The PDK used here is IHP SG13G2 with a modified .lib file: the timing, capacitance and power values were changed, while the .lef, .gds and wire RC files are unchanged. All results below are for the modified .lib, and differ from what the original PDK gives.

File: src/rtl/spi_pkg.sv
// spi_pkg: shared SPI control-register bit positions, frame width and slave states
package spi_pkg;
    localparam int SPCON_EN   = 0;
    localparam int SPCON_CPHA = 1;
    localparam int SPCON_CPOL = 2;
    localparam int SPI_BITS   = 8;
    typedef enum logic {IDLE, ACTIVE} state_e;
endpackage

File: src/rtl/spi_sync_edge.sv
// spi_sync_edge: NUM_SYNC-deep synchronizer with rise/fall detect against one delayed copy
module spi_sync_edge #(
    parameter int NUM_SYNC = 2
) (
    input  logic clk,
    input  logic rst_n,
    input  logic d_i,
    input  logic rst_val_i,
    output logic q_o,
    output logic rise_o,
    output logic fall_o
);
    logic [NUM_SYNC-1:0] sync_q;
    logic                dly_q;
    // Synchronizer chain plus one extra stage for edge comparison; reset preloads the idle level
    always_ff @(posedge clk) begin
        if (!rst_n) begin
            sync_q <= {NUM_SYNC{rst_val_i}};
            dly_q  <= rst_val_i;
        end else begin
            sync_q <= {sync_q[NUM_SYNC-2:0], d_i};
            dly_q  <= sync_q[NUM_SYNC-1];
        end
    end
    assign q_o    = sync_q[NUM_SYNC-1];
    assign rise_o = q_o & ~dly_q;
    assign fall_o = ~q_o & dly_q;
endmodule

File: src/rtl/spi_slave.sv
// spi_slave: oversampled SPI slave, MSB first, 8-bit frames; SPI_SLAVE_OVERRUN_EN adds rx_ack_s/overrun_s
module spi_slave
    import spi_pkg::*;
#(
    parameter int NUM_SYNC = 2
) (
    input  logic       clk,
    input  logic       rst_n,
    input  logic [7:0] spcon,
    input  logic [7:0] data_s,
    input  logic       sck,
    input  logic       ssn,
    input  logic       mosi,
`ifdef SPI_SLAVE_OVERRUN_EN
    input  logic       rx_ack_s,
    output logic       overrun_s,
`endif
    output logic       miso,
    output logic [7:0] data_r_s,
    output logic       data_finish_s,
    output logic       busy_s
);
    localparam int CW = $clog2(SPI_BITS);
    logic                cpol, cpha, en;
    logic                sck_unused, ssn_rise_unused, unused_spcon;
    logic                sck_rise, sck_fall, ssn_s, ssn_fall, mosi_s;
    logic                lead, trail, sample, tx_edge, tx_hold, last;
    logic [NUM_SYNC-1:0] mosi_q;
    state_e              state_q;
    logic [SPI_BITS-1:0] tx_q, rx_q, rx_next, data_r_q;
    logic [CW-1:0]       cnt_q;
    logic                miso_q, fin_q, busy_q;

    assign cpol         = spcon[SPCON_CPOL];
    assign cpha         = spcon[SPCON_CPHA];
    assign en           = spcon[SPCON_EN];
    assign unused_spcon = ^spcon[7:3];

    spi_sync_edge #(.NUM_SYNC(NUM_SYNC)) u_sck (
        .clk(clk), .rst_n(rst_n), .d_i(sck), .rst_val_i(cpol),
        .q_o(sck_unused), .rise_o(sck_rise), .fall_o(sck_fall)
    );

    spi_sync_edge #(.NUM_SYNC(NUM_SYNC)) u_ssn (
        .clk(clk), .rst_n(rst_n), .d_i(ssn), .rst_val_i(1'b1),
        .q_o(ssn_s), .rise_o(ssn_rise_unused), .fall_o(ssn_fall)
    );

    // mosi only needs the same delay as sck so data and clock stay aligned
    always_ff @(posedge clk) begin
        if (!rst_n) mosi_q <= '0;
        else        mosi_q <= {mosi_q[NUM_SYNC-2:0], mosi};
    end
    assign mosi_s = mosi_q[NUM_SYNC-1];

    assign lead    = cpol ? sck_fall : sck_rise;
    assign trail   = cpol ? sck_rise : sck_fall;
    assign sample  = cpha ? trail : lead;
    assign tx_edge = cpha ? lead : trail;
    assign tx_hold = !cpha && cnt_q == '0;
    assign last    = cnt_q == CW'(SPI_BITS - 1);
    assign rx_next = {rx_q[SPI_BITS-2:0], mosi_s};

    // Frame FSM: sample/shift on the CPHA-selected edges, complete on the 8th sample, drop out when deselected
    always_ff @(posedge clk) begin
        if (!rst_n) begin
            state_q  <= IDLE;
            tx_q     <= '0;
            rx_q     <= '0;
            cnt_q    <= '0;
            miso_q   <= 1'b0;
            data_r_q <= '0;
            fin_q    <= 1'b0;
            busy_q   <= 1'b0;
        end else begin
            fin_q <= 1'b0;
            if (state_q == IDLE) begin
                miso_q <= 1'b0;
                busy_q <= 1'b0;
                if (ssn_fall && en) begin
                    state_q <= ACTIVE;
                    busy_q  <= 1'b1;
                    tx_q    <= data_s;
                    cnt_q   <= '0;
                    miso_q  <= cpha ? 1'b0 : data_s[7];
                end
            end else begin
                if (sample) begin
                    rx_q  <= rx_next;
                    cnt_q <= cnt_q + 1'b1;
                    if (last) begin
                        data_r_q <= rx_next;
                        fin_q    <= 1'b1;
                        tx_q     <= data_s;
                    end
                end else if (tx_edge) begin
                    miso_q <= (tx_hold || cpha) ? tx_q[SPI_BITS-1] : tx_q[SPI_BITS-2];
                    tx_q   <= tx_hold ? tx_q : tx_q << 1;
                end
                if (ssn_s || !en) begin
                    state_q <= IDLE;
                    miso_q  <= 1'b0;
                    busy_q  <= 1'b0;
                    cnt_q   <= '0;
                end
            end
        end
    end

    assign miso          = miso_q;
    assign data_r_s      = data_r_q;
    assign data_finish_s = fin_q;
    assign busy_s        = busy_q;

`ifdef SPI_SLAVE_OVERRUN_EN
    logic pend_q, ovr_q;
    // Pending marks an unread byte; a completion on top of it raises a sticky overrun until acknowledged
    always_ff @(posedge clk) begin
        if (!rst_n) begin
            pend_q <= 1'b0;
            ovr_q  <= 1'b0;
        end else begin
            pend_q <= fin_q ? 1'b1 : (rx_ack_s ? 1'b0 : pend_q);
            ovr_q  <= fin_q ? (ovr_q | pend_q) : (rx_ack_s ? 1'b0 : ovr_q);
        end
    end
    assign overrun_s = ovr_q;
`endif
endmodule

File: config.mk
export PLATFORM = ihp-sg13g2
export DESIGN_NAME = spi_slave
export DESIGN_NICKNAME = d
export VERILOG_FILES = /design/src/rtl/spi_pkg.sv /design/src/rtl/spi_sync_edge.sv /design/src/rtl/spi_slave.sv
export SDC_FILE = /design/constraint.sdc
export NUM_CORES = 1
export LEC_CHECK = 0
export ABC_AREA = 1
export BUFFER_PORTS_ARGS = -buffer_cell sg13g2_buf_2
export CELL_PAD_IN_SITES_DETAIL_PLACEMENT = 1
export CELL_PAD_IN_SITES_GLOBAL_PLACEMENT = 1
export CORE_MARGIN = 20
export CORE_UTILIZATION = 44
export CTS_BUF_LIST = sg13g2_buf_8 sg13g2_buf_16
export CTS_CLUSTER_SIZE = 8
export DETAILED_ROUTE_END_ITERATION = 8
export LIB_FILES = /design/modified/sg13g2_stdcell_typ_1p20V_25C.lib
export PLACE_DENSITY = 0.8
export SETUP_SLACK_MARGIN = 0.1
export SLEW_MARGIN = 20
export SYNTH_ARGS = -nofsm -noshare
export SYNTH_HDL_FRONTEND = slang
export SYNTH_SLANG_ARGS = --single-unit
File: constraint.sdc
create_clock -name clk -period 1.6 [get_ports clk]
set_input_delay 0.16 -clock clk [delete_from_list [all_inputs] [get_ports clk]]
set_output_delay 0.16 -clock clk [all_outputs]
set_load 0.05 [all_outputs]
File: ihp-sg13g2_excerpts/config.mk
# Excerpt of ihp-sg13g2/config.mk
# A value set with ?= is a default, which the design's own settings replace.
export DONT_USE_CELLS += \
sg13g2_lgcp_1 \
sg13g2_sighold \
sg13g2_slgcp_1 \
sg13g2_dfrbp_2
export IO_PLACER_V ?= Metal2
export IO_PLACER_H ?= Metal3
export MIN_ROUTING_LAYER    ?= Metal2
export MAX_ROUTING_LAYER    ?= Metal5
File: ihp-sg13g2_excerpts/tech.lef
# Excerpt of ihp-sg13g2/lef/sg13g2_tech.lef
LAYER Metal1
  TYPE ROUTING ;
  DIRECTION HORIZONTAL ;
  PITCH 0.42 ;
  WIDTH 0.16 ;
END Metal1
LAYER Metal2
  TYPE ROUTING ;
  DIRECTION VERTICAL ;
  PITCH 0.48 ;
  WIDTH 0.20 ;
END Metal2
LAYER Metal3
  TYPE ROUTING ;
  DIRECTION HORIZONTAL ;
  PITCH 0.42 ;
  WIDTH 0.20 ;
END Metal3
LAYER Metal4
  TYPE ROUTING ;
  DIRECTION VERTICAL ;
  PITCH 0.48 ;
  WIDTH 0.20 ;
END Metal4
LAYER Metal5
  TYPE ROUTING ;
  DIRECTION HORIZONTAL ;
  PITCH 0.42 ;
  WIDTH 0.20 ;
END Metal5
# Excerpt of ihp-sg13g2/lef/sg13g2_stdcell.lef
SITE CoreSite
  CLASS CORE ;
  SIZE 0.48 BY 3.78 ;
END CoreSite
File: ihp-sg13g2_excerpts/setRC.tcl
# Excerpt of ihp-sg13g2/setRC.tcl
# Resistance in kohm and capacitance in pF, per um of wire. Final timing uses extracted values instead.
set_layer_rc -layer Metal2 -resistance 2.53519E-03 -capacitance 1.69121E-04
set_layer_rc -layer Metal3 -resistance 1.54329E-03 -capacitance 1.82832E-04
set_layer_rc -layer Metal4 -resistance 6.31424E-04 -capacitance 1.66454E-04
set_layer_rc -layer Metal5 -resistance 6.84051E-04 -capacitance 8.57431E-05
set_wire_rc -signal -resistance 2.07259E-03 -capacitance 1.73072E-04
set_wire_rc -clock -resistance 2.48603E-03 -capacitance 1.44812E-04
File: ihp-sg13g2_excerpts/modified/cells.lib
/* modified .lib: these are not the original PDK's values */
/* An excerpt, not the whole library; the values are the modified ones that the flow read. It holds,
   for a selection of cell families, the type with the most instances after synthesis (run 1). It
   also covers part of the worst setup path after layout (run 1). Delay tables are given for some
   arcs of that path, cut to the rows and columns near its slews and loads. Further tables are
   examples, with their first few index points only. Other cells, attributes and tables are omitted.
   */
/* /design/modified/sg13g2_stdcell_typ_1p20V_25C.lib (modified) */
library (sg13g2_stdcell_typ_1p20V_25C) {
  delay_model : table_lookup;
  capacitive_load_unit (1,pf);
  leakage_power_unit : "1pW";
  time_unit : "1ns";
  voltage_unit : "1V";
  nom_voltage : 1.2;
  power_lut_template (POWER_7x7ds1) {
    variable_1 : input_transition_time;
    variable_2 : total_output_net_capacitance;
  }
  lu_table_template (TIMING_DELAY_7x7ds1) {
    variable_1 : input_net_transition;
    variable_2 : total_output_net_capacitance;
  }
  power_lut_template (passive_POWER_7x1ds1) {
    variable_1 : input_transition_time;
  }
  cell (sg13g2_a21oi_1) {
    area : 9.072;
    cell_leakage_power : 152.254;
    pin (Y) {
      direction : "output";
      function : "!((A1*A2)+B1)";
      max_capacitance : 0.3;
      timing () {
        related_pin : "A2";
        timing_sense : negative_unate;
        timing_type : combinational;
        cell_fall (TIMING_DELAY_7x7ds1) {
          index_1 ("0.0186, 0.0966");
          index_2 ("0.001, 0.0234");
          values ( \
            "0.0358556, 0.113359", \
            "0.0594707, 0.143978" \
          );
        }
      }
      internal_power () {
        related_pin : "B1";
        rise_power (POWER_7x7ds1) {
          index_1 ("0.0186, 0.0966");
          index_2 ("0.001, 0.0234");
          values ( \
            "0.00229297, 0.00275047", \
            "0.00223219, 0.00249601" \
          );
        }
      }
    }
    pin (A1) {
      direction : "input";
      capacitance : 0.00343587;
      rise_capacitance : 0.00340395;
      fall_capacitance : 0.00346779;
    }
    pin (A2) {
      direction : "input";
      capacitance : 0.00347642;
      rise_capacitance : 0.00352923;
      fall_capacitance : 0.0034236;
    }
    pin (B1) {
      direction : "input";
      capacitance : 0.00328125;
      rise_capacitance : 0.00336163;
      fall_capacitance : 0.00320088;
    }
  }
  cell (sg13g2_buf_1) {
    area : 7.2576;
    cell_leakage_power : 226.15;
    pin (X) {
      direction : "output";
      function : "A";
      max_capacitance : 0.3;
      timing () {
        related_pin : "A";
        timing_sense : positive_unate;
        timing_type : combinational;
        cell_rise (TIMING_DELAY_7x7ds1) {
          index_1 ("0.174, 0.3294");
          index_2 ("0.001, 0.0234");
          values ( \
            "0.161909, 0.266415", \
            "0.207336, 0.316218" \
          );
        }
      }
    }
    pin (A) {
      direction : "input";
      capacitance : 0.00221812;
      rise_capacitance : 0.00224688;
      fall_capacitance : 0.00218937;
    }
  }
  cell (sg13g2_dfrbpq_1) {
    area : 48.9888;
    cell_leakage_power : 1235.45;
    pin (Q) {
      direction : "output";
      function : "IQ";
      max_capacitance : 0.3;
    }
    pin (CLK) {
      direction : "input";
      capacitance : 0.00384986;
      rise_capacitance : 0.0041274;
      fall_capacitance : 0.00352605;
      internal_power () {
        rise_power (passive_POWER_7x1ds1) {
          index_1 ("0.0186, 0.0966, 0.174");
          values ( \
            "0.0132562, 0.0127926, 0.0128243" \
          );
        }
      }
    }
    pin (D) {
      direction : "input";
      capacitance : 0.00197327;
      rise_capacitance : 0.00195925;
      fall_capacitance : 0.00198731;
    }
    pin (RESET_B) {
      direction : "input";
      capacitance : 0.00707046;
      rise_capacitance : 0.00708426;
      fall_capacitance : 0.00705895;
    }
    ff (IQ,IQN) {
      clear : "RESET_B'";
      clocked_on : "CLK";
      next_state : "D";
    }
  }
  cell (sg13g2_dfrbpq_2) {
    area : 50.8032;
    pin (Q) {
      direction : "output";
      function : "IQ";
      max_capacitance : 0.6;
      timing () {
        related_pin : "CLK";
        timing_sense : non_unate;
        timing_type : rising_edge;
        cell_fall (TIMING_DELAY_7x7ds1) {
          index_1 ("0.0186, 0.0966");
          index_2 ("0.001, 0.0468");
          values ( \
            "0.215167, 0.295628", \
            "0.263641, 0.344009" \
          );
        }
      }
    }
    pin (CLK) {
      direction : "input";
      capacitance : 0.00386289;
      rise_capacitance : 0.00414091;
      fall_capacitance : 0.00353854;
    }
    pin (D) {
      direction : "input";
      capacitance : 0.00197836;
      rise_capacitance : 0.00196453;
      fall_capacitance : 0.0019922;
    }
    pin (RESET_B) {
      direction : "input";
      capacitance : 0.0071317;
      rise_capacitance : 0.0071461;
      fall_capacitance : 0.00711971;
    }
    ff (IQ,IQN) {
      clear : "RESET_B'";
      clocked_on : "CLK";
      next_state : "D";
    }
  }
  cell (sg13g2_inv_1) {
    area : 5.4432;
    cell_leakage_power : 153.728;
    pin (Y) {
      direction : "output";
      function : "!(A)";
      max_capacitance : 0.3;
      timing () {
        related_pin : "A";
        timing_sense : negative_unate;
        timing_type : combinational;
        cell_rise (TIMING_DELAY_7x7ds1) {
          index_1 ("0.0186, 0.0966");
          index_2 ("0.001, 0.0234, 0.039");
          values ( \
            "0.0176856, 0.0730113, 0.110198", \
            "0.0342567, 0.109546, 0.148214" \
          );
        }
      }
    }
    pin (A) {
      direction : "input";
      capacitance : 0.00410045;
      rise_capacitance : 0.00417446;
      fall_capacitance : 0.00402647;
    }
  }
  cell (sg13g2_nand2_1) {
    area : 7.2576;
    cell_leakage_power : 126.743;
    pin (Y) {
      direction : "output";
      function : "!(A*B)";
      max_capacitance : 0.3;
      internal_power () {
        related_pin : "B";
        rise_power (POWER_7x7ds1) {
          index_1 ("0.0186, 0.0966, 0.174");
          index_2 ("0.001, 0.0234, 0.039");
          values ( \
            "0.0031074, 0.00334243, 0.00330312", \
            "0.00286439, 0.00312558, 0.00313386", \
            "0.00304971, 0.00302734, 0.00308646" \
          );
        }
      }
    }
    pin (A) {
      direction : "input";
      capacitance : 0.00354969;
      rise_capacitance : 0.003601;
      fall_capacitance : 0.00349839;
    }
    pin (B) {
      direction : "input";
      capacitance : 0.00366309;
      rise_capacitance : 0.00380812;
      fall_capacitance : 0.00351805;
    }
  }
  cell (sg13g2_nand3_1) {
    area : 9.072;
    pin (Y) {
      direction : "output";
      function : "!(A*B*C)";
      max_capacitance : 0.3;
      timing () {
        related_pin : "B";
        timing_sense : negative_unate;
        timing_type : combinational;
        cell_rise (TIMING_DELAY_7x7ds1) {
          index_1 ("0.0186, 0.0966");
          index_2 ("0.001, 0.0234");
          values ( \
            "0.0256974, 0.0809929", \
            "0.0496309, 0.118688" \
          );
        }
      }
    }
    pin (A) {
      direction : "input";
      capacitance : 0.00354212;
      rise_capacitance : 0.00358636;
      fall_capacitance : 0.00349787;
    }
    pin (B) {
      direction : "input";
      capacitance : 0.00370167;
      rise_capacitance : 0.00383134;
      fall_capacitance : 0.00357201;
    }
    pin (C) {
      direction : "input";
      capacitance : 0.00366438;
      rise_capacitance : 0.00381331;
      fall_capacitance : 0.00351545;
    }
  }
  cell (sg13g2_nor2_2) {
    area : 10.8864;
    pin (Y) {
      direction : "output";
      function : "!(A+B)";
      max_capacitance : 0.3;
      timing () {
        related_pin : "B";
        timing_sense : negative_unate;
        timing_type : combinational;
        cell_rise (TIMING_DELAY_7x7ds1) {
          index_1 ("0.0186, 0.0966, 0.174");
          index_2 ("0.039, 0.0648, 0.108");
          values ( \
            "0.153673, 0.232947, 0.365259", \
            "0.190721, 0.270549, 0.403237", \
            "0.225171, 0.307198, 0.440287" \
          );
        }
      }
    }
    pin (A) {
      direction : "input";
      capacitance : 0.00673185;
      rise_capacitance : 0.00667882;
      fall_capacitance : 0.00678489;
    }
    pin (B) {
      direction : "input";
      capacitance : 0.00650101;
      rise_capacitance : 0.0066713;
      fall_capacitance : 0.00633071;
    }
  }
  cell (sg13g2_nor2b_1) {
    area : 9.072;
    cell_leakage_power : 358.21;
    pin (Y) {
      direction : "output";
      function : "!(A+!B_N)";
      max_capacitance : 0.3;
    }
    pin (A) {
      direction : "input";
      capacitance : 0.00339124;
      rise_capacitance : 0.00347696;
      fall_capacitance : 0.00330551;
    }
    pin (B_N) {
      direction : "input";
      capacitance : 0.00262848;
      rise_capacitance : 0.00266351;
      fall_capacitance : 0.00259346;
    }
  }
  cell (sg13g2_o21ai_1) {
    area : 9.072;
    cell_leakage_power : 164.632;
    pin (Y) {
      direction : "output";
      function : "!((A1+A2)*B1)";
      max_capacitance : 0.3;
      timing () {
        related_pin : "A1";
        timing_sense : negative_unate;
        timing_type : combinational;
        cell_rise (TIMING_DELAY_7x7ds1) {
          index_1 ("0.0186, 0.0966");
          index_2 ("0.001, 0.0234");
          values ( \
            "0.062831, 0.210209", \
            "0.0896274, 0.24067" \
          );
        }
      }
    }
    pin (A1) {
      direction : "input";
      capacitance : 0.00411329;
      rise_capacitance : 0.0042263;
      fall_capacitance : 0.00400028;
    }
    pin (A2) {
      direction : "input";
      capacitance : 0.00407553;
      rise_capacitance : 0.0043036;
      fall_capacitance : 0.00384747;
    }
    pin (B1) {
      direction : "input";
      capacitance : 0.00391575;
      rise_capacitance : 0.00402554;
      fall_capacitance : 0.00380596;
    }
  }
  cell (sg13g2_or2_1) {
    area : 9.072;
    cell_leakage_power : 194.173;
    pin (X) {
      direction : "output";
      function : "(A+B)";
      max_capacitance : 0.3;
      timing () {
        related_pin : "A";
        timing_sense : positive_unate;
        timing_type : combinational;
        cell_rise (TIMING_DELAY_7x7ds1) {
          index_1 ("0.0186, 0.0966");
          index_2 ("0.001, 0.0234");
          values ( \
            "0.06764, 0.146809", \
            "0.112236, 0.192034" \
          );
        }
      }
    }
    pin (A) {
      direction : "input";
      capacitance : 0.0025675;
      rise_capacitance : 0.00255767;
      fall_capacitance : 0.00257732;
    }
    pin (B) {
      direction : "input";
      capacitance : 0.002389;
      rise_capacitance : 0.00244292;
      fall_capacitance : 0.00233508;
    }
  }
  cell (sg13g2_tiehi) {
    area : 7.2576;
    cell_leakage_power : 75.4859;
    pin (L_HI) {
      direction : "output";
      function : "1";
    }
  }
}
Results with the modified .lib:
== Yosys cells after proc, flatten, opt, wreduce, memory -nomap -nowiden ==
Index checks and enable logic that the tools add are counted.

* Add/subtract/negate cells: 1
* Eq/ne operators: 8
* Multiplexer cells: 29
* Bitwise operators: 6
* Reductions and logical operators: 14

{| class="wikitable"
|+ Operators with widths
! cell !! number
|-
| $mux W8 || 6
|-
| $mux W1 || 18
|-
| $mux W3 || 4
|-
| $ne A3 B2 Y1 const B || 3
|-
| $ne A3 B3 Y1 const B || 3
|-
| $reduce_and A2 Y1 || 3
|-
| $reduce_and A3 Y1 || 2
|-
| $reduce_and A4 Y1 || 1
|-
| $add A3 B1 Y3 const B || 1
|-
| $and A1 B1 Y1 || 3
|-
| $eq A3 B3 Y1 const B || 1
|-
| $logic_not A3 Y1 || 1
|-
| $not A1 Y1 || 3
|-
| $logic_and A1 B1 Y1 || 2
|-
| $logic_not A1 Y1 || 2
|-
| $logic_or A1 B1 Y1 || 2
|-
| $mux W2 || 1
|-
| $ne A2 B1 Y1 const B || 1
|-
| $reduce_bool A2 Y1 || 1
|}

* Bits in registers: 38
* Input bits: 21
* Output and inout bits: 11
* Word-level logic and storage cells: 71

== Depth between registers and ports, before layout ==
Gate-level depths: netlist (run 1).

* Word-level depth: 8
* Gate-level depth with buffers: 9
* Depth with buffers taken out: 9

== By module ==
A second synthesis (run 1) with hierarchy kept.

* Cell total of the unflattened synthesis: 224
* Area total of the unflattened synthesis: 3385.7 um^2

{| class="wikitable"
|+ By module, submodules not included
! module !! instances !! cells each !! area an instance (um^2) !! sequential area each (um^2)
|-
| spi_slave || 1 || 196 || 2917.6 || 1567.6
|-
| spi_sync_edge || 2 || 14 || 234.1 || 147.0
|}

== Worst setup path before layout (run 1) ==
No wires, ideal clock.

* Kind: reg-to-reg
* Start point: reg u_sck.sync_q[1]
* End point: reg tx_q[6]
* Library setup time: 0.164 ns
* Data arrival time: 1.033 ns
* Required time: 1.436 ns
* Slack: 0.402 ns
* Cell stages (with the launch flop): 10
* Buffers on the path: 2
* Clock period less this slack: 1.198 ns
* Cell sequence: dfrbpq_1 inv_1 nand3_1 nand3_1 nand4_1 buf_8 nand3_1 buf_8 nand2_1 a21oi_1

* Word-level cells in the longest chain between the ends: 6
* Elaborated cells between the ends (all ways): 13
* Those cells by class: eq/ne (3); mux (6); bitwise (3); reduce/logical (1)

{| class="wikitable"
|+ RTL lines
! what !! RTL line !! RTL
|-
| from (decl) || spi_sync_edge.sv:13 || <nowiki>logic [NUM_SYNC-1:0] sync_q;</nowiki>
|-
| from (signal assigned) || spi_sync_edge.sv:18 || <nowiki>sync_q <= {NUM_SYNC{rst_val_i}};</nowiki>
|-
| from (signal assigned) || spi_sync_edge.sv:21 || <nowiki>sync_q <= {sync_q[NUM_SYNC-2:0], d_i};</nowiki>
|-
| $not A1 Y1 || spi_sync_edge.sv:27 || <nowiki>assign fall_o = ~q_o & dly_q;</nowiki>
|-
| $and A1 B1 Y1 || spi_sync_edge.sv:27 ||
|-
| $mux W1 (on tied branches) || spi_slave.sv:56, spi_slave.sv:57 ||
|-
| $mux W1 (on tied branches) || spi_slave.sv:58, spi_slave.sv:59 ||
|-
| $ne A3 B3 Y1 (no source line) or $mux W8 (tied branches) || -- ||
|-
| $reduce_and A4 Y1 (no source line) or $mux W8 (tied branches) || -- ||
|-
| to (signal assigned) || spi_slave.sv:83 || <nowiki>tx_q <= data_s;</nowiki>
|-
| to (signal assigned) || spi_slave.sv:94 || <nowiki>tx_q <= data_s;</nowiki>
|-
| to (signal assigned) || spi_slave.sv:98 || <nowiki>tx_q <= tx_hold ? tx_q : tx_q << 1;</nowiki>
|-
| to (decl) || spi_slave.sv:30 || <nowiki>logic [SPI_BITS-1:0] tx_q, rx_q, rx_next, data_r_q;</nowiki>
|}

Parallel ways exist; a longest one is shown, timed or not.
A chain may end at the register's enable or synchronous reset.

== Worst setup path in the final report (run 1) ==
* Start point: reg u_sck.dly_q
* End point: reg data_r_q[7], in the netlist data_r_s[7]

* Word-level cells in the longest chain between the ends: 5
* Elaborated cells between the ends (all ways): 7
* Those cells by class: mux (3); bitwise (3); reduce/logical (1)

{| class="wikitable"
|+ RTL lines
! what !! RTL line !! RTL
|-
| from (decl) || spi_sync_edge.sv:14 || <nowiki>logic dly_q;</nowiki>
|-
| from (signal assigned) || spi_sync_edge.sv:19 || <nowiki>dly_q <= rst_val_i;</nowiki>
|-
| from (signal assigned) || spi_sync_edge.sv:22 || <nowiki>dly_q <= sync_q[NUM_SYNC-1];</nowiki>
|-
| $not A1 Y1 || spi_sync_edge.sv:26 || <nowiki>assign rise_o = q_o & ~dly_q;</nowiki>
|-
| $and A1 B1 Y1 || spi_sync_edge.sv:26 ||
|-
| $mux W1 (on tied branches) || spi_slave.sv:56, spi_slave.sv:57 ||
|-
| $mux W1 (*) || spi_slave.sv:58 || <nowiki>assign sample = cpha ? trail : lead;</nowiki>
|-
| $reduce_and A3 Y1 (no source line) (*) || -- ||
|-
| to (signal assigned) || spi_slave.sv:92 || <nowiki>data_r_q <= rx_next;</nowiki>
|-
| to (decl) || spi_slave.sv:30 ||
|}

Every way passes the cells marked *; elsewhere a longest branch is shown, timed or not.

== The excerpt's cells in the synthesized netlist (run 1) ==
{| class="wikitable"
|+ Instances and area
! cell type !! number !! area of all instances (um^2)
|-
| nand2_1 || 44 || 319.3
|-
| dfrbpq_1 || 38 || 1861.6
|-
| a21oi_1 || 28 || 254.0
|-
| inv_1 || 26 || 141.5
|-
| nand3_1 || 24 || 217.7
|-
| o21ai_1 || 20 || 181.4
|-
| nor2b_1 || 4 || 36.3
|-
| buf_1 || 4 || 29.0
|-
| nor2_2 || 1 || 10.9
|-
| or2_1 || 1 || 9.1
|-
| tiehi || 1 || 7.3
|-
| other types (10) || 20 || 237.6
|-
| all cells || 211 || 3305.8
|}

== Worst setup path after layout (run 1), arc by arc ==
Loads are pin plus wire capacitance. Wire resistance can move a delay away from a plain table lookup.

* Kind: reg-to-reg
* Clock arrival at the launching flip-flop: 0.2863 ns

{| class="wikitable"
|+ Arc by arc
! cell type !! arc !! transitions !! wire delay to the input (ns) !! input slew (ns) !! load (pF) !! cell delay (ns)
|-
| dfrbpq_2 || CLK to Q || rise to fall || 0.0000 || 0.0466 || 0.0169 || 0.2603
|-
| inv_1 || A to Y || fall to rise || 0.0003 || 0.0499 || 0.0114 || 0.0536
|-
| nand3_1 || A to Y || rise to fall || 0.0001 || 0.0496 || 0.0098 || 0.0951
|-
| nand3_1 || B to Y || fall to rise || 0.0001 || 0.0916 || 0.0229 || 0.1145
|-
| nand3_1 || B to Y || rise to fall || 0.0003 || 0.0988 || 0.0187 || 0.1683
|-
| nor2_2 || B to Y || fall to rise || 0.0003 || 0.1559 || 0.0480 || 0.2452
|-
| buf_1 || A to X || rise to rise || 0.0005 || 0.2321 || 0.0078 || 0.2109
|-
| a21oi_1 || A2 to Y || rise to fall || 0.0001 || 0.0731 || 0.0071 || 0.0746
|}

* Data arrival time: 1.5105 ns
* Required time: 1.7346 ns
* Slack: 0.2241 ns

Results with the modified .lib:
==> impl_metrics.tcl, run 1 <==
set metrics [dict create \
    grt-ovfl-total 0 \
    drv_slew 0 \
    synth_area_leaders "dfrbpq_1 (56%), nand2_1 (9.7%), a21oi_1 (7.7%)" \
    initial_core_util_pct 46.0 \
    max_freq_ghz 0.727 \
    n_tap_cell 0 \
    clkLatencyLatePin_ps 290 \
    stdcell_area_mm2 0.00403 \
    routedWlPerCell_um 20.7 \
    synth.distinct_cells 21 \
    reg2reg_depth 7 \
    clockBufferDepth 2 \
    die_h_um 127 \
    fin_nets 309 \
    synth_top_area_share_pct 56.3 \
    holdPathStages 3 \
    skew_ps 3.22 \
    worst_r2r_endpoint "data_r_s[7]" \
    tritoncts "done" \
    ys_ff_latch 38 \
    diodes 0 \
    clockRootBuffer "buf_8" \
    grt_pass1_wl_um 9620 \
    core_region_area_mm2 0.00719 \
    syn_area_mm2 0.00331 \
    period_share_pct 86.0 \
    hold_class "in2reg" \
    drive_above_1_share_pct 16.0 \
    fillers 522 \
    worstSetupStartpointType "register" \
    syn_area_per_cell_um2 15.7 \
    holdPathEnd "mosi_q[0]" \
    die_w_um 127 \
    wl_metal3_um 2220 \
    crit_top_cell "nand3_1" \
    max_cap_viol_count 0 \
    worstPathRequired_ps 1730 \
    finalCriticalPeriod_ps 1380 \
    path_clk_slew_ps 50 \
    path_cells "inv_1 > nand3_1 > nand3_1 > nand3_1 > nor2_2 > buf_1 > a21oi_1" \
    grt_max_degree 9 \
    dieArea_mm2 0.0160 \
    max_stage_delay_ps 260 \
    metal2Wirelength_um 3720 \
    p_leak_nw 273 \
    finalSetupViolations 0 \
    dp_hpwl_um 4560 \
    first_iter_violations 67 \
    multi_input_area_mm2 0.00118 \
    cts-buffers-inserted 9 \
    synth_top_cell_by_area "dfrbpq_1" \
    critPathKind "reg2reg" \
    grt_pass1_vias 1606 \
    antenna_found_initial 0 \
    ys_warn_count 1 \
    drc 0 \
    drt_pre_antenna_iters 4 \
    wl_metal4_um 21 \
    rr_startpoint "u_sck.dly_q" \
    layout_commonest_cell "nand2_1" \
    boundaryPins 32 \
    peakVddDrop_mv 3.78 \
    h-tree-depth 3 \
    power.density_mw_per_mm2 600 \
    synthFlopType "dfrbpq_1" \
    cts_num_sinks 38 \
    top_layer "Metal4" \
    gp_congestion 0.474 \
    status "finished, final reports clean" \
    vias_per_cell 5.14 \
    syn_inst 211 \
    end_kind "register" \
    num_rows 22 \
    worstHoldStart "mosi" \
    vias 1479 \
    ant_nets 0 \
    hold_buffers 0 \
    drv_fanout 0 \
    portBuffers 26 \
    crit_slowest_cell "dfrbpq_2" \
    dpl-instance-area_mm2 0.00378 \
    seq_area_frac_synth_pct 56.3 \
    rsz0062_at_grt "no" \
    postLayoutCoreUtil_pct 56.1 \
    drt-total-wl_um 5970 \
    tightestPinTransition_ps 305 \
    setup_tns_ps 0 \
    reg2reg_slack_ps 220 \
    layout_common_cells "nand2_1 (44), tiehi (38), dfrbpq_1 (36)" \
    cp.arrival_ps 1510 \
    grt_use_total_pct 5.47 \
    seq_area_mm2 0.00187 \
    max-slew-margin-rel_pct 87.8 \
    worst-path-max-fanout 8 \
    hold_viol_final 0 \
    syn2layout_area_growth_pct 22.0 \
]
-- synthesized netlist by cell type, types with 2 or more instances --
library cell / number
buf_8: 3
a21oi_1: 28
nand2b_1: 6
buf_1: 4
a21oi_2: 2
inv_1: 26
nor2_1: 3
dfrbpq_1: 38
nand2_1: 44
nand3_1: 24
nor2b_1: 4
o21ai_1: 20
-- layout make-up --
| type | count | area share [%] |
|---|---|---|
| sequential | 38 | 46.2 |
| multi-input combinational | 137 | 29.4 |
| timing repair buffer | 37 | 8.28 |
| tie | 38 | 6.84 |
| clock buffer | 9 | 5.26 |
| inverter | 27 | 3.73 |
| clock inverter | 2 | 0.270 |
-- worst max-delay path: cells and delay by family, from the launching register on --
kind	cells	cell delay, ps
AO/OA/AOI/OAI	1	70
buffers and inverters	2	260
flip-flops	1	260
AND/OR/NAND/NOR	4	630
-- state kept, by name (all words and copies together) (netlist names) --
name,count
u_ssn.dly_q,1
mosi_q,2
data_finish_s,1
busy_s,1
rx_q,7
u_sck.sync_q,2
u_sck.dly_q,1
state_q,1
u_ssn.sync_q,2
tx_q,8
data_r_s,8
miso,1
cnt_q,3
-- stage by stage --
stage	hold WS, ps	instances	total power [mW]	setup WS (ps)
5_1_grt	42.2	288	2.49	81.3
4_1_cts	49.4	286	2.43	195
6_report	62.6	288	2.42	224
3_3_place_gp	300	274	1.69	143
2_1_floorplan	252	248	1.66	402
3_5_place_dp	310	274	1.69	92.5
-- cells by family (layout without fill, tap and decap cells) --
kind of cell | after synthesis | count (layout) | synth area share, %
compound gates | 52 | 52 | 14.8
buf+inv | 35 | 75 | 7.79
simple gates | 85 | 85 | 20.9
other cells | 1 | 38 | 0.220
flops | 38 | 38 | 56.3
-- how the worst max path moves through the flow --
stage                                from          end  slack, ps
after CTS                 u_sck.sync_q[1]      tx_q[0]        200
final                         u_sck.dly_q  data_r_s[7]        220
after floorplan           u_sck.sync_q[1]      tx_q[6]        400
after global routing          u_sck.dly_q  data_r_s[7]         80
after detailed placement  u_sck.sync_q[1]      tx_q[3]         90
after global placement    u_sck.sync_q[1]      tx_q[1]        140
-- report_power, final --
| part | internal (mW) | total [mW] | switching, mW |
|---|---|---|---|
| combinational | 0.0425 | 0.110 | 0.0674 |
| clock | 0.459 | 0.747 | 0.287 |
| sequential | 1.56 | 1.56 | 0.00876 |
| total | 2.06 | 2.42 | 0.363 |
-- routing by layer --
metal | GRT usage, % | vias to the layer above
Metal1 | - | 834
Metal2 | 15.6 | 639
Metal4 | 0 | 0
Metal3 | 7.38 | 6
Metal5 | 0 | -
-- repair_timing --
item,in CTS,in global routing
pin swaps,2,3
setup buffers,1,2
gates resized for setup,1,3
endpoints found under the setup margin,7,14
Note: power is estimated with default switching activity, not from simulation.
==> run 2: changes to the inputs <==
--- a/config.mk
+++ b/config.mk
@@ -6,7 +6,7 @@
 export NUM_CORES = 1
 export LEC_CHECK = 0
 export ABC_AREA = 1
-export BUFFER_PORTS_ARGS = -buffer_cell sg13g2_buf_2
+export BUFFER_PORTS_ARGS = -buffer_cell sg13g2_buf_4
 export CELL_PAD_IN_SITES_DETAIL_PLACEMENT = 1
 export CELL_PAD_IN_SITES_GLOBAL_PLACEMENT = 1
 export CORE_MARGIN = 20
Results with the modified .lib:
==> run 2 against run 1 <==
Net effect:
- clock skew rose by 1.3 ps
- first-iteration DRC count fell by 28%
- maximum frequency rose by 0.19%
- clock-buffer cell count did not move
- critical path type unchanged
- cell area rose by 3.3%
- sequential cell count did not move
- cell count fell by 0.35%
- total power rose by 0.30%
- largest power group unchanged
==> impl_metrics.tcl, run 2 (synthesized netlist as in run 1, its figures left out) <==
set metrics [dict create \
    status "finished, final reports clean" \
    grt_pass1_vias 1573 \
    cp.arrival_ps 1500 \
    postLayoutCoreUtil_pct 58.0 \
    crit_slowest_cell "dfrbpq_1" \
    end_kind "register" \
    n_tap_cell 0 \
    cp.buffers_inverters 3 \
    cts_num_sinks 38 \
    max_cap_viol_count 0 \
    cts-buffers-inserted 9 \
    pwr-share-clk_pct 30.8 \
    hold_class "in2reg" \
    p_sw_share_pct 15.0 \
    worst_slack_ps 227 \
    boundaryPins 32 \
    path_cells "inv_1 > nand3_1 > nand3_1 > nand3_1 > buf_2 > buf_8 > o21ai_1 > a21oi_1" \
    finalPower_mw 2.43 \
    worst-path-max-fanout 8 \
    dpl_worst_slack_ps 100 \
    max-slew-margin-rel_pct 86.8 \
    portBuffers 26 \
    p_leak_nw 274 \
    dp_hpwl_um 4440 \
    use_metal4_pct 0 \
    rsz0062_at_grt "yes" \
    vias 1475 \
    gp_congestion 0.474 \
    grt-ovfl-total 0 \
    drt_pre_antenna_iters 4 \
    peakVddDrop_mv 4.15 \
    crit_top_cell "nand3_1" \
    die_h_um 127 \
    clockRootBuffer "buf_8" \
    diodes 0 \
    grt_use_total_pct 5.27 \
    first_iter_violations 48 \
    reg2reg_slack_ps 230 \
    clockBufferDepth 2 \
    layout_commonest_cell "nand2_1" \
    p_seq_share_pct 64.3 \
    vias_per_cell 5.14 \
    use_metal3_pct 7.38 \
    layout_common_cells "nand2_1 (44), dfrbpq_1 (38), tiehi (38)" \
    max_freq_ghz 0.728 \
    die_w_um 127 \
    period_share_pct 85.8 \
    post-cts-setup-buffers 0 \
    grt_pass1_wl_um 9390 \
    drv_slew 0 \
    metal2_usage_pct 14.6 \
    drv_fanout 0 \
    initial_core_util_pct 46.0 \
    drc 0 \
    final_cells 287 \
    dieArea_mm2 0.0160 \
    antenna_found_initial 0 \
    holdPathStages 3 \
    ant_nets 0 \
    routedWlPerCell_um 20.0 \
    fin_nets 308 \
    p_comb_share_pct 4.9 \
    placed_cells 276 \
    max_stage_delay_ps 280 \
    critPathTopFamily "buffers and inverters" \
    busiest_layer "Metal2" \
    drt-total-wl_um 5730 \
    worstSetupStartpointType "register" \
    drive_above_1_share_pct 15.7 \
    tightestPinTransition_ps 331 \
    clkLatencyLatePin_ps 290 \
    internal_power_mw 2.06 \
    core_region_area_mm2 0.00719 \
    power.density_mw_per_mm2 583 \
    finalCriticalPeriod_ps 1370 \
    worstPathRequired_ps 1730 \
    finalSetupViolations 0 \
    syn2layout_area_growth_pct 26.0 \
    setup_tns_ps 0 \
    reg2reg_depth 8 \
    path_clk_slew_ps 50 \
    cp_num_cells 8 \
    grt_max_degree 9 \
    h-tree-depth 3 \
    skew_ps 4.50 \
    critPathKind "reg2reg" \
    hold_viol_final 0 \
    tritoncts "done" \
    p_sw_mw 0.364 \
    num_rows 22 \
]
[run 2: repair_timing]
action,4_1_cts,5_1_grt
setup endpoints to repair,4,12
hold buffers,0,0
pin swaps,0,1
resized for setup,1,5
[run 2: worst register-to-register path, stage by stage, from the launching register on]
cell	delay, ps
dfrbpq_1	280
inv_1	70
nand3_1	60
nand3_1	180
nand3_1	120
buf_2	200
buf_8	170
o21ai_1	60
a21oi_1	70
[run 2: area by class of cell]
type,instances,area [µm²]
fillers,498,3020
flip-flops and latches,38,1860
multi-input cells,137,1180
repair buffers,36,472
tie cells,38,276
clock buffers,9,212
inverters,27,149
clock inverters,2,10.9
[run 2: path summary, 6_finish.rpt]
check,startpoint,end
setup reg to reg,u_sck.sync_q[1],rx_q[5]
setup / recovery,u_sck.sync_q[1],rx_q[5]
hold reg to reg,mosi_q[0],mosi_q[1]
hold / removal,mosi,mosi_q[0]
[run 2: power groups by stage]
stage               logic, mW  clock network [mW]  registers (mW)
floorplan              0.0792                   0            1.58
global placement        0.113                   0            1.58
detailed placement      0.116                   0            1.58
CTS                     0.117               0.766            1.56
global route            0.132               0.803            1.56
finish                  0.119               0.748            1.56
[run 2: metrics by stage]
step           hold WS, ps  area (µm²)
4_1_cts               53.5        4140
3_5_place_dp           312        3920
5_1_grt               46.5        4170
3_3_place_gp           301        3920
6_report              64.3        4170
2_1_floorplan          252        3570
[run 2: per-layer routing]
| layer | routed length (µm) | share of wire (%) |
|---|---|---|
| Metal2 | 3500 | 61 |
| Metal5 | 0 | 0 |
| Metal3 | 2210 | 39 |
| Metal4 | 20 | 0.35 |
==> run 3: changes to the inputs <==
--- a/config.mk
+++ b/config.mk
@@ -10,12 +10,12 @@
 export CELL_PAD_IN_SITES_DETAIL_PLACEMENT = 1
 export CELL_PAD_IN_SITES_GLOBAL_PLACEMENT = 1
 export CORE_MARGIN = 20
-export CORE_UTILIZATION = 44
+export CORE_UTILIZATION = 47
 export CTS_BUF_LIST = sg13g2_buf_8 sg13g2_buf_16
 export CTS_CLUSTER_SIZE = 8
 export DETAILED_ROUTE_END_ITERATION = 8
 export LIB_FILES = /design/modified/sg13g2_stdcell_typ_1p20V_25C.lib
-export PLACE_DENSITY = 0.8
+export PLACE_DENSITY = 0.85
 export SETUP_SLACK_MARGIN = 0.1
 export SLEW_MARGIN = 20
 export SYNTH_ARGS = -nofsm -noshare
==> constraint.sdc (replaced) <==
create_clock -name clk -period 1.63 [get_ports clk]
set_input_delay 0.163 -clock clk [delete_from_list [all_inputs] [get_ports clk]]
set_output_delay 0.163 -clock clk [all_outputs]
set_load 0.05 [all_outputs]
Results with the modified .lib:
==> run 3 against run 2 <==
Net effect:
- cell count unchanged
- sequential cell count stayed put
- first-iteration DRC count grew 58%
- wire length increased by 2.5%
- total power down 1.9%
- global-route usage grew 0.47 points
- utilization grew 5.1 points
- maximum frequency grew 1.9%
==> impl_metrics.tcl, run 3 (synthesized netlist as in run 1, its figures left out) <==
set metrics [dict create \
    drt_pre_antenna_iters 4 \
    p_sw_share_pct 14.9 \
    dpl_worst_slack_ps 128 \
    dp_hpwl_um 4550 \
    reg2reg_slack_ps 280 \
    max_freq_ghz 0.742 \
    p_leak_nw 230 \
    skew_ps 2.78 \
    reg2reg_depth 9 \
    use_metal4_pct 0.152 \
    p_sw_mw 0.355 \
    hold_viol_final 0 \
    drive_above_1_share_pct 15.7 \
    cts_num_sinks 38 \
    critPathTopFamily "simple AND/OR/NAND/NOR gates" \
    rsz0062_at_grt "no" \
    path_cells "inv_1 > nand3_1 > nand3_1 > a21oi_2 > buf_8 > nand2_1 > nand2_1 > nand3_1 > a21oi_1" \
    initial_core_util_pct 49.9 \
    worst_r2r_endpoint "tx_q[6]" \
    die_h_um 124 \
    pwr-share-clk_pct 30.7 \
    first_iter_violations 76 \
    period_share_pct 82.7 \
    internal_power_mw 2.03 \
    vias 1488 \
    worstSetupStartpointType "register" \
    die_w_um 124 \
    portBuffers 26 \
    max-slew-margin-rel_pct 87.2 \
    diodes 0 \
    fin_nets 308 \
    max_cap_viol_count 0 \
    holdPathStages 3 \
    gp_congestion 0.474 \
    boundaryPins 32 \
    rr_startpoint "u_sck.sync_q[1]" \
    worst-path-max-fanout 7 \
    grt_pass1_vias 1585 \
    peakVddDrop_mv 7.53 \
    drv_fanout 0 \
    layout_commonest_cell "nand2_1" \
    finalSetupViolations 0 \
    antenna_found_initial 0 \
    grt-ovfl-total 0 \
    clockRootBuffer "buf_8" \
    hold_buffers 0 \
    h-tree-depth 3 \
    grt_pass1_wl_um 9840 \
    layout_common_cells "nand2_1 (44), dfrbpq_1 (38), tiehi (38)" \
    num_rows 21 \
    cp.arrival_ps 1480 \
    routedWlPerCell_um 20.5 \
    p_seq_share_pct 64.3 \
    dieArea_mm2 0.0153 \
    grt_max_degree 9 \
    setup_tns_ps 0 \
    stdcell_area_mm2 0.00418 \
    hold_class "in2reg" \
    drv_slew 0 \
    clkLatencyLatePin_ps 290 \
    n_tap_cell 0 \
    worstHoldStart "mosi" \
    crit_top_cell "nand3_1" \
    ant_nets 0 \
    metal2_usage_pct 16.9 \
    path_clk_slew_ps 50 \
    power.density_mw_per_mm2 570 \
    critPathKind "reg2reg" \
    tritoncts "done" \
    core_region_area_mm2 0.00663 \
    end_kind "register" \
    grt_use_total_pct 5.74 \
    cp.buffers_inverters 2 \
    busiest_layer "Metal2" \
    drt-total-wl_um 5880 \
    status "finished, final reports clean" \
    crit_slowest_cell "dfrbpq_1" \
    cts-buffers-inserted 9 \
    drc 0 \
    finalCriticalPeriod_ps 1350 \
    max_stage_delay_ps 270 \
    tightestPinTransition_ps 321 \
    clockBufferDepth 2 \
    dpl-instance-area_mm2 0.00391 \
    worst_slack_ps 282 \
    worstPathRequired_ps 1760 \
    p_comb_share_pct 5.0 \
    holdPathEnd "mosi_q[0]" \
    use_metal3_pct 7.24 \
    vias_per_cell 5.18 \
    syn2layout_area_growth_pct 26.5 \
]
[run 3: through the flow]
stage | power, mW | hold WS [ps] | utilization, % | instances
finish | 2.38 | 59.4 | 63.1 | 287
detailed placement | 1.67 | 305 | 59.0 | 275
global route | 2.45 | 40.6 | 63.1 | 287
CTS | 2.40 | 46.3 | 62.5 | 286
floorplan | 1.63 | 255 | - | 248
global placement | 1.67 | 301 | 59.0 | 275
[run 3: cell type report]
cell class	instances	area [µm²]
Sequential cell	38	1860
Tie cell	38	276
Clock inverter	2	10.9
Clock buffer	9	212
Inverter	27	149
Multi-Input combinational cell	137	1180
Fill cell	444	2450
Timing Repair Buffer	36	486
[run 3: per-layer routing]
layer,up-vias,wire [µm]
Metal5,-,0
Metal4,0,153
Metal1,837,-
Metal3,24,2150
Metal2,627,3580
[run 3: worst max path at each step]
stage / start / to / cells past startpoint
6_report: u_sck.sync_q[1] / tx_q[6] / 9
5_1_grt: u_sck.sync_q[1] / tx_q[1] / 10
4_1_cts: u_sck.sync_q[1] / tx_q[6] / 9
3_5_place_dp: u_sck.sync_q[1] / tx_q[6] / 9
3_3_place_gp: u_sck.sync_q[1] / tx_q[6] / 9
2_1_floorplan: u_sck.sync_q[1] / tx_q[6] / 9
[run 3: timing repair]
item	CTS	global route
setup buffers	0	1
resized for setup	1	6
pin swaps	0	0
cloned	0	0
setup endpoints to repair	1	11
[run 3: power groups by stage]
stage          sequential (mW)  combinational [mW]  clock, mW
2_1_floorplan             1.55              0.0777          0
3_3_place_gp              1.55               0.111          0
3_5_place_dp              1.55               0.114          0
4_1_cts                   1.53               0.115      0.750
5_1_grt                   1.53               0.132      0.786
6_report                  1.53               0.118      0.732
[run 3: worst reg2reg max path, stage by stage (launching register included)]
cell and delay, ps:
dfrbpq_1 270, inv_1 70, nand3_1 60, nand3_1 170, a21oi_2 180, buf_8 200, nand2_1 50, nand2_1 40
nand3_1 70, a21oi_1 70
